### config.mk
export PLATFORM = ihp-sg13g2
export DESIGN_NAME = bcd_to_binary_seq
export DESIGN_NICKNAME = d
export VERILOG_FILES = /design/src/rtl/bcd_pkg.sv /design/src/rtl/bcd_digit_mac.sv /design/src/rtl/bcd_to_binary_seq.sv
export SDC_FILE = /design/constraint.sdc
export NUM_CORES = 1
export LEC_CHECK = 0
export ABC_AREA = 1
export BUFFER_PORTS_ARGS = -buffer_cell sg13g2_buf_2
export CAP_MARGIN = 20
export CORE_UTILIZATION = 53
export DETAILED_ROUTE_END_ITERATION = 8
export PLACE_DENSITY = 0.88
export SYNTH_ARGS = -nofsm -noshare
export SYNTH_HDL_FRONTEND = slang
export SYNTH_HIERARCHICAL = 1
export SYNTH_SLANG_ARGS = --single-unit
### constraint.sdc
create_clock -name clk -period 2.2 [get_ports clk]
set_input_delay 0.11 -clock clk [delete_from_list [all_inputs] [get_ports clk]]
set_output_delay 0.11 -clock clk [all_outputs]
set_load 0.03 [all_outputs]
### src/rtl/bcd_pkg.sv
// Shared definitions for the BCD conversion and display path: digit limits,
// FSM encoding and the digit-validity helper.
package bcd_pkg;

  localparam int          NUM_DIGITS = 5;
  localparam logic [3:0]  DIGIT_MAX  = 4'd9;
  localparam logic [16:0] BIN_MAX    = 17'd65535;

  localparam logic [1:0] ST_IDLE = 2'd0;
  localparam logic [1:0] ST_CONV = 2'd1;
  localparam logic [1:0] ST_DONE = 2'd2;

  // True when any 4-bit field of the packed digit vector is not a decimal digit.
  function automatic logic any_digit_invalid(input logic [NUM_DIGITS*4-1:0] digits);
    logic bad;
    bad = 1'b0;
    for (int i = 0; i < NUM_DIGITS; i++) begin
      bad = bad | (digits[i*4 +: 4] > DIGIT_MAX);
    end
    return bad;
  endfunction

endpackage

### src/rtl/bcd_digit_mac.sv
// One decimal accumulate step: acc_out = acc_in*10 + digit, kept at 17 bits.
module bcd_digit_mac (
  input  logic [16:0] acc_in_i,
  input  logic [3:0]  digit_i,
  output logic [16:0] acc_out_o
);

  // acc_in never exceeds 9999 here, so the shifted terms cannot lose bits.
  assign acc_out_o = (acc_in_i << 3) + (acc_in_i << 1) + {13'd0, digit_i};

endmodule

### src/rtl/bcd_to_binary_seq.sv
// Sequential five-digit BCD to 16-bit binary converter with saturation,
// digit-error reporting and a one-cycle completion pulse.
module bcd_to_binary_seq #(
  parameter int NUM_DIGITS = 5
) (
  input  logic        clk,
  input  logic        reset_n,
  input  logic        start_i,
  input  logic [3:0]  ten_thous_i,
  input  logic [3:0]  thousands_i,
  input  logic [3:0]  hundreds_i,
  input  logic [3:0]  tens_i,
  input  logic [3:0]  ones_i,
  output logic [15:0] numb_o,
  output logic        busy_o,
  output logic        done_o,
  output logic        err_digit_o,
  output logic        overflow_o
);
  import bcd_pkg::*;

  logic [1:0]                 state_q, state_d;
  logic [NUM_DIGITS-1:0][3:0] dig_q, dig_d;
  logic [NUM_DIGITS-1:0][3:0] dig_in_s;
  logic [2:0]                 idx_q, idx_d;
  logic [16:0]                acc_q, acc_d;
  logic [16:0]                mac_out_s;
  logic [15:0]                numb_q, numb_d;
  logic                       busy_q, busy_d;
  logic                       done_q, done_d;
  logic                       err_q, err_d;
  logic                       ovf_q, ovf_d;
  logic                       pend_q, pend_d;

  assign dig_in_s = {ten_thous_i, thousands_i, hundreds_i, tens_i, ones_i};

  bcd_digit_mac u_mac (
    .acc_in_i  (acc_q),
    .digit_i   (dig_q[idx_q]),
    .acc_out_o (mac_out_s)
  );

  // Next-state logic; an invalid digit spends one CONV cycle so done lands one edge after accept.
  always_comb begin
    state_d = state_q;
    dig_d   = dig_q;
    idx_d   = idx_q;
    acc_d   = acc_q;
    numb_d  = numb_q;
    busy_d  = busy_q;
    done_d  = 1'b0;
    err_d   = err_q;
    ovf_d   = ovf_q;
    pend_d  = pend_q;
    case (state_q)
      ST_IDLE: begin
        if (start_i) begin
          dig_d   = dig_in_s;
          acc_d   = 17'd0;
          idx_d   = 3'd4;
          busy_d  = 1'b1;
          err_d   = 1'b0;
          ovf_d   = 1'b0;
          pend_d  = any_digit_invalid(dig_in_s);
          state_d = ST_CONV;
        end else begin
          state_d = ST_IDLE;
        end
      end
      ST_CONV: begin
        if (pend_q) begin
          state_d = ST_DONE;
          done_d  = 1'b1;
          busy_d  = 1'b0;
          numb_d  = 16'h0000;
          err_d   = 1'b1;
          pend_d  = 1'b0;
        end else begin
          acc_d = mac_out_s;
          if (idx_q == 3'd0) begin
            state_d = ST_DONE;
            done_d  = 1'b1;
            busy_d  = 1'b0;
            if (mac_out_s > BIN_MAX) begin
              numb_d = 16'hFFFF;
              ovf_d  = 1'b1;
            end else begin
              numb_d = mac_out_s[15:0];
              ovf_d  = 1'b0;
            end
          end else begin
            idx_d = idx_q - 3'd1;
          end
        end
      end
      ST_DONE: begin
        state_d = ST_IDLE;
      end
      default: begin
        state_d = ST_IDLE;
        busy_d  = 1'b0;
        pend_d  = 1'b0;
      end
    endcase
  end

  // State and output registers.
  always_ff @(posedge clk or negedge reset_n) begin
    if (!reset_n) begin
      state_q <= ST_IDLE;
      dig_q   <= '0;
      idx_q   <= 3'd0;
      acc_q   <= 17'd0;
      numb_q  <= 16'h0000;
      busy_q  <= 1'b0;
      done_q  <= 1'b0;
      err_q   <= 1'b0;
      ovf_q   <= 1'b0;
      pend_q  <= 1'b0;
    end else begin
      state_q <= state_d;
      dig_q   <= dig_d;
      idx_q   <= idx_d;
      acc_q   <= acc_d;
      numb_q  <= numb_d;
      busy_q  <= busy_d;
      done_q  <= done_d;
      err_q   <= err_d;
      ovf_q   <= ovf_d;
      pend_q  <= pend_d;
    end
  end

  assign numb_o      = numb_q;
  assign busy_o      = busy_q;
  assign done_o      = done_q;
  assign err_digit_o = err_q;
  assign overflow_o  = ovf_q;

endmodule
==> results.yml, run 1 <==
sta:
  drv_fanout: 1
  slew_violations: 0
  worst_pin_slew_ps: 259
  finalHoldViolCount: 0
  grt_setup_unrepaired: "yes"
  fin_crit_sh_pct: 113
  setup_violations: 22
  slew_headroom_pct: 89.7
  max_freq_mhz: 401
  finClkSkew_ps: 5.86
  layout_setup_ws_ps: -297
  fin_crit_ps: 2500
power:
  power.total_w: 0.00518
  ir_drop_mv: 8.62
  internal_power_w: 0.00343
  clock_power_share_pct: 16.9
  p_per_area_nw_per_um2: 631
  power_leakage_nw: 322
  switching_share_pct: 33.9
  switching_power_w: 0.00175
  comb_power_share_pct: 38.4
  p_seq_share_pct: 44.7
place:
  dp_hpwl_um: 9210
  dp_cells: 538
  pre_cts_ws_ps: -86.4
  placed_cell_area_sq_um: 7190
  gp_congestion: 0.456
  port_buffers: 42
yosys:
  yosys_warnings: 4
  synth_nets: 487
  syn_avg_cell_area_sq_um: 14.3
  synth_cells: 464
  synthesis.area_sq_um: 6660
detailed_routing:
  drt_iter0_markers: 448
  wl_per_cell_um: 24.5
  ant_nets: 0
  viasPerCell: 6.18
  dr.pass1.iters: 5
  routed_wirelength_um: 14700
  vias: 3721
  drcViolationCount: 0
status:
  violations: "fanout limit, setup timing"
  status: "complete, but fails checks"
floorplan:
  ioPinCount: 43
  row_count: 29
  core_area_sq_um: 12200
  dieWidth_um: 147
  initial_utilization_pct: 54.5
  die-area_sq_um: 21600
  die_height_um: 147
  tapCellCount: 0
clock_network:
  clock_latency_ps: 330
  path_clk_slew_ps: 30
  cts-root-buf: "buf_4"
  cts.sinks: 62
  cts.htree.levels: 4
  clk_path_buf_depth: 2
  tritoncts: "built"
  numCtsBuffers: 17
global_route:
  grtUsageTotal_pct: 9.21
  grt_pass1_wl_um: 22200
  grt_max_degree: 17
  overflow: 0
  grt_pass1_vias: 3439
  antenna_found_initial: 0
critical_path:
  cp_slowest_stage_delay_ps: 240
  rr_worst_depth: 29
  regToRegEndpoint: "numb_o[9]"
  crit_type: "flop to flop"
  setup.worst_path.start: "idx_q[1]"
  critPathCapture: "numb_o[9]"
  cp_max_fo: 7
  rrSetupSlack_ps: -300
  critPathCaptureType: "flop"
  cp-start-kind: "flop"
  worstPathRequired_ps: 2390
  r2r_start: "idx_q[1]"
  path_common_cell: "nand2_2"
  slowest_stage: "dfrbpq_2"
  worst-endpoint-arrival_ps: 2690
finish:
  mostFrequentLayoutCells: "inv_1 (77), buf_1 (66), o21ai_1 (62)"
  utilization_pct: 67.3
  fin_nets: 625
  post-route-cell-area_sq_um: 8210
  fin_cells: 602
  antenna_cells: 0
  drive_gt1_share_pct: 17.6
  final_common_cell: "inv_1"
  area_delta_synth_final_pct: 23.4
job:
  maxCapViolCount: 0
min_path:
  hold_class: "input pin to flop"
area by class of cell:
type / count / area, sq um
clock inverter: 2 / 10.9
inverter: 81 / 459
timing repair buffer: 137 / 1350
fill: 528 / 3990
sequential: 62 / 3040
multi-input combinational: 303 / 2960
clock buffer: 17 / 392
worst min path at each step:
| stage | startpoint | to | slack, ps | cells after the start |
|---|---|---|---|---|
| 2_1_floorplan | reset_n | acc_q[0] | 210 | 0 |
| 3_3_place_gp | busy_o | busy_o | 280 | 2 |
| 3_5_place_dp | ones_i[0] | dig_q[0] | 290 | 3 |
| 4_1_cts | start_i | pend_q | 3 | 4 |
| 5_1_grt | start_i | pend_q | 60 | 4 |
| 6_report | start_i | pend_q | 50 | 4 |
power by group through the flow:
stage | logic, W | registers [W] | clock network (W)
after global routing | 0.00217 | 0.00235 | 0.000931
after global placement | 0.00164 | 0.00228 | 0
after floorplan | 0.00132 | 0.00231 | 0
after detailed placement | 0.00172 | 0.00230 | 0
final | 0.00199 | 0.00231 | 0.000875
after CTS | 0.00178 | 0.00229 | 0.000868
worst max-delay path: cells and delay by family, from the launching register on:
kind                   cells  cell delay (ps)
flip-flops                 1              240
AO/OA/AOI/OAI              4              420
buffers and inverters      4              340
AND/OR/NAND/NOR           21             1360
state kept, by name, indices dropped and copies added (netlist names):
signal       count
err_digit_o      1
dig_q           20
busy_o           1
pend_q           1
state_q          2
acc_q           16
idx_q            3
numb_o          16
overflow_o       1
done_o           1
per-stage QoR:
stage	hold slack (ps)	TNS, ps
floorplan	207	0
global placement	281	0
detailed placement	290	-988
CTS	2.95	-14.4
global route	57.1	-8480
finish	49.8	-5430
metal layers:
layer	share of wire [%]	vias to the layer above	GRT usage, %	wire (um)
Metal3	37	272	12.3	5520
Metal5	0.43	-	0	64
Metal2	50	1643	25.2	7430
Metal1	-	1790	-	-
Metal4	12	16	1.00	1740
repair_timing:
item,CTS,global route
setup buffers,18,8
hold buffers,20,1
gates resized for setup,3,20
endpoints found under the setup margin,16,25
pin swaps,5,16
hold endpoints to repair,22,1
Note: power is estimated with default switching activity, not from simulation.
==> run 2, diff against run 1 <==
Settings changed: MAX_ROUTING_LAYER set to Metal4, REMOVE_ABC_BUFFERS set to 1.
==> run 2 against run 1 <==
- the flow still finishes with violations (fanout limit, setup timing)
- via count fell by 1.2%
- sequential cell count did not move
- worst setup slack better by 110 ps
- sequential share of layout area fell by 0.82 points
- worst hold slack got worse by 32 ps
- design area up 2.3%
- sequential power hardly changed
- combinational power grew 5%
- final cell count increased by 2.5%
- critical path depth rose by 2
- critical endpoint is now numb_o[14]
==> results.yml, run 2 (same netlist as run 1, synthesis figures left out) <==
finish:
  fin_cells: 617
  fill_cells: 568
  drive_gt1_share_pct: 19.3
  antenna_cells: 0
  largest_register_ffs: 20
  area_delta_synth_final_pct: 26.2
  top_register: "dig_q"
  mostFrequentLayoutCells: "inv_1 (77), buf_1 (77), o21ai_1 (62)"
  fin_nets: 640
power:
  comb_power_share_pct: 39.7
  p_per_area_nw_per_um2: 626
  ir_drop_mv: 7.05
  clock_power_share_pct: 16.6
  internal_power_w: 0.00351
  switching_power_w: 0.00175
  power_leakage_nw: 302
  switching_share_pct: 33.3
  p_seq_share_pct: 43.7
critical_path:
  critPathCaptureType: "flop"
  cp_slowest_stage_delay_ps: 220
  slowest_stage: "dfrbpq_2"
  worstPathRequired_ps: 2410
  path_common_cell: "nand2_2"
  cp-start-kind: "flop"
  worst-endpoint-arrival_ps: 2590
  cpLargestDelayFamily: "simple AND/OR/NAND/NOR gates"
  crit_type: "flop to flop"
  cp_max_fo: 7
  cp_num_buf_inv: 5
floorplan:
  die-area_sq_um: 21600
  ioPinCount: 43
  row_count: 29
  die_height_um: 147
  dieWidth_um: 147
  initial_utilization_pct: 54.5
  tapCellCount: 0
  core_area_sq_um: 12200
detailed_routing:
  vias: 3677
  highest_layer: "Metal4"
  routed_wirelength_um: 14500
  ant_nets: 0
  routed-wl-metal3_um: 5310
  dr.pass1.iters: 4
  drt_iter0_markers: 280
  wl_per_cell_um: 23.5
  dr_wl_metal4_um: 1300
  drcViolationCount: 0
  viasPerCell: 5.96
  wl_metal2_um: 7900
sta:
  whs_ps: 18.1
  layout_setup_ws_ps: -182
  drv_fanout: 1
  slew_violations: 0
  setup_violations: 20
  grt_setup_unrepaired: "yes"
  fin_crit_ps: 2380
  finalHoldViolCount: 0
  setup_tns_ps: -2560
  max_freq_mhz: 420
  fin_crit_sh_pct: 108
  finClkSkew_ps: 5.85
  slew_headroom_pct: 88.3
  worst_pin_slew_ps: 294
global_route:
  grt_max_degree: 17
  grt_pass1_vias: 3691
  grtUsageTotal_pct: 13.5
  antenna_found_initial: 0
  grt_pass1_wl_um: 23600
  overflow: 0
status:
  violations: "fanout limit, setup timing"
  status: "complete, but fails checks"
clock_network:
  cts-root-buf: "buf_4"
  numCtsBuffers: 17
  path_clk_slew_ps: 30
  tritoncts: "built"
  clk_path_buf_depth: 2
  cts.sinks: 62
  clock_latency_ps: 340
  cts.htree.levels: 4
min_path:
  hold_class: "input pin to flop"
place:
  pre_cts_ws_ps: -181
  port_buffers: 42
  gp_congestion: 0.646
  dp_hpwl_um: 9490
  dp_cells: 549
job:
  maxCapViolCount: 0
## run 2: layout make-up
cell class                 count  area (sq um)  share of cell area [%]
timing repair buffer         152          1490                    17.8
clock buffer                  17           392                    4.67
inverter                      81           459                    5.47
sequential                    62          3040                    36.2
clock inverter                 2          10.9                   0.130
multi-input combinational    303          3000                    35.8
## run 2: path summary, 6_finish.rpt
kind	from	to	cells past startpoint	slack, ps
min reg2reg	dig_q[3]	dig_q[3]	2	290
max	idx_q[1]	numb_o[14]	31	-180
max reg2reg	idx_q[1]	numb_o[14]	31	-180
min	start_i	pend_q	4	20
max in group asynchronous	reset_n	dig_q[7]	5	1150
min in group asynchronous	reset_n	numb_o[11]	2	370
## run 2: per-stage QoR
| step | utilization [%] | cell area [sq um] | power [W] |
|---|---|---|---|
| 2_1_floorplan | - | 6420 | 0.00347 |
| 3_3_place_gp | 59.6 | 7270 | 0.00397 |
| 3_5_place_dp | 59.6 | 7270 | 0.00406 |
| 4_1_cts | 69.4 | 8470 | 0.00518 |
| 5_1_grt | 68.8 | 8400 | 0.00557 |
| 6_report | 68.8 | 8400 | 0.00526 |
## run 2: timing repair
item	4_1_cts	5_1_grt
cloned	0	0
endpoints found under the setup margin	19	25
endpoints found under the hold margin	20	2
pin swaps	13	10
hold buffers	20	1
setup buffers	49	5
resized for setup	26	10
## run 2: tightest hold or removal path: stages
cell and delay (ps):
buf_2 60, nand2_1 50, nand3_1 50, nand2_1 50
## run 2: routing by layer
metal   track usage (%)  vias up
Metal3             12.2      229
Metal1                -     1824
Metal4             1.41        0
Metal5                -        -
Metal2             27.2     1624
## run 2: power by group through the flow
| stage | clock network (W) | logic, W | registers (W) |
|---|---|---|---|
| 2_1_floorplan | 0 | 0.00115 | 0.00233 |
| 3_3_place_gp | 0 | 0.00170 | 0.00228 |
| 4_1_cts | 0.000878 | 0.00201 | 0.00229 |
| 3_5_place_dp | 0 | 0.00177 | 0.00229 |
| 5_1_grt | 0.000934 | 0.00230 | 0.00234 |
| 6_report | 0.000871 | 0.00209 | 0.00230 |
==> run 3, diff against run 2 <==
Settings changed: RECOVER_POWER set to 25.
==> run 3 against run 2 <==
- the run still ends with fanout limit, setup timing unresolved
- combinational power barely moved
- critical path depth shrank 4
- via count down 0.54%
- total power hardly changed
- design area is 0.13% lower
- worst setup slack worse by 12 ps
- die area unchanged
- maximum frequency is 0.50% lower
- final cell count did not move
- clock power about the same
- worst hold slack barely moved
- routed wire length decreased by 0.34%
- critical path type unchanged
- largest power group unchanged
==> results.yml, run 3 (same netlist as run 1, synthesis figures left out) <==
status:
  status: "complete, but fails checks"
  violations: "fanout limit, setup timing"
detailed_routing:
  viasPerCell: 5.93
  drt_iter0_markers: 272
  wl_per_cell_um: 23.4
  dr.pass1.iters: 4
  vias: 3657
  drcViolationCount: 0
  routed_wirelength_um: 14500
  ant_nets: 0
min_path:
  min_to: "pend_q"
  holdPathStages: 4
  hp-start: "start_i"
  hold_class: "input pin to flop"
clock_network:
  cts.sinks: 62
  cts-root-buf: "buf_4"
  numCtsBuffers: 17
  cts.htree.levels: 4
  clock_latency_ps: 340
  path_clk_slew_ps: 30
  clk_path_buf_depth: 2
  tritoncts: "built"
global_route:
  grtUsageTotal_pct: 13.5
  antenna_found_initial: 0
  overflow: 0
  grt_pass1_vias: 3691
  grt_pass1_wl_um: 23600
  grt_max_degree: 17
sta:
  slew_headroom_pct: 88.0
  fin_crit_sh_pct: 109
  slew_violations: 0
  layout_setup_ws_ps: -194
  worst_pin_slew_ps: 301
  setup_violations: 20
  finalHoldViolCount: 0
  max_freq_mhz: 418
  grt_setup_unrepaired: "yes"
  fin_crit_ps: 2390
  setup_tns_ps: -2680
  finClkSkew_ps: 5.93
  drv_fanout: 1
floorplan:
  ioPinCount: 43
  core_area_sq_um: 12200
  initial_utilization_pct: 54.5
  dieWidth_um: 147
  die-area_sq_um: 21600
  row_count: 29
  die_height_um: 147
  tapCellCount: 0
critical_path:
  r2r_start: "idx_q[1]"
  rrSetupSlack_ps: -190
  rr_worst_depth: 27
  worst-endpoint-arrival_ps: 2600
  cpLargestDelayFamily: "simple AND/OR/NAND/NOR gates"
  path_common_cell: "nand2_2"
  worstPathRequired_ps: 2400
  regToRegEndpoint: "acc_q[15]"
  crit_type: "flop to flop"
  slowest_stage: "dfrbpq_2"
  cp-start-kind: "flop"
  critPathCaptureType: "flop"
  cp_slowest_stage_delay_ps: 220
  cp_num_buf_inv: 4
  cp_max_fo: 7
  path_depth: 27
place:
  port_buffers: 42
  dp_hpwl_um: 9490
  dp_cells: 549
  gp_congestion: 0.646
  pre_cts_ws_ps: -181
finish:
  fin_cells: 617
  multiInputGateArea_sq_um: 3000
  top_register: "dig_q"
  final_common_cell: "buf_1"
  drive_gt1_share_pct: 18.3
  largest_register_ffs: 20
  area_delta_synth_final_pct: 26.0
  fin_nets: 640
  utilization_pct: 68.7
  mostFrequentLayoutCells: "buf_1 (83), inv_1 (77), o21ai_1 (62)"
  antenna_cells: 0
  fill_cells: 568
  regArea_sq_um: 3040
power:
  power.total_w: 0.00526
  ir_drop_mv: 10.3
  p_per_area_nw_per_um2: 627
  power_leakage_nw: 303
job:
  maxCapViolCount: 0
-- run 3: cell count changes in the layout (fill, tap and decap cells not counted) --
cell	delta
buf_1	+6
buf_2	-6
-- run 3: worst reg2reg max path, stage by stage (launching register included) --
cell	delay [ps]
dfrbpq_2	220
buf_8	100
a21oi_2	50
o21ai_1	50
nand3_1	100
o21ai_1	80
inv_1	80
o21ai_1	160
nand2_2	90
nand2_2	50
nand2_2	60
nand2_2	40
nand3_1	90
nand2_2	60
nand2_2	60
buf_1	80
o21ai_1	100
nand2_1	80
nand2_2	50
nand2_2	60
nand2_2	50
nand2_2	50
nand2_2	40
nand2_2	40
xor2_1	140
buf_2	120
nand3_1	90
o21ai_1	60
-- run 3: repair_timing --
action | CTS | global route
setup endpoints to repair | 19 | 25
setup buffers | 49 | 5
pin swaps | 13 | 10
hold endpoints to repair | 20 | 2
hold buffers | 20 | 1
resized for setup | 26 | 10
-- run 3: cell type report --
class / instances / area share [%]
clock buffer: 17 / 4.67
inverter: 81 / 5.47
clock inverter: 2 / 0.130
timing repair buffer: 152 / 17.7
sequential: 62 / 36.3
multi-input combinational: 303 / 35.8
-- run 3: routing by layer --
| layer | up-vias | routed length [um] | GRT usage, % |
|---|---|---|---|
| Metal5 | - | 0 | - |
| Metal4 | 0 | 1340 | 1.41 |
| Metal3 | 215 | 5300 | 12.2 |
| Metal2 | 1620 | 7830 | 27.2 |
| Metal1 | 1822 | - | - |
-- run 3: power breakdown --
group	internal (W)	switching, W
logic	0.000867	0.00122
clock network	0.000550	0.000323
registers	0.00209	0.000211
total	0.00350	0.00175
-- run 3: how the worst max path moves through the flow --
| stage | slack (ps) | start | endpoint |
|---|---|---|---|
| floorplan | -110 | idx_q[1] | numb_o[0] |
| global placement | -2 | idx_q[1] | numb_o[1] |
| detailed placement | -180 | idx_q[1] | numb_o[1] |
| CTS | -90 | idx_q[1] | acc_q[15] |
| global route | -410 | idx_q[1] | acc_q[15] |
| finish | -190 | idx_q[1] | acc_q[15] |
-- run 3: stage by stage --
step	hold WS [ps]	area, sq um
finish	17.8	8390
global route	2.67	8390
CTS	2.50	8470
detailed placement	285	7270
global placement	277	7270
floorplan	207	6420
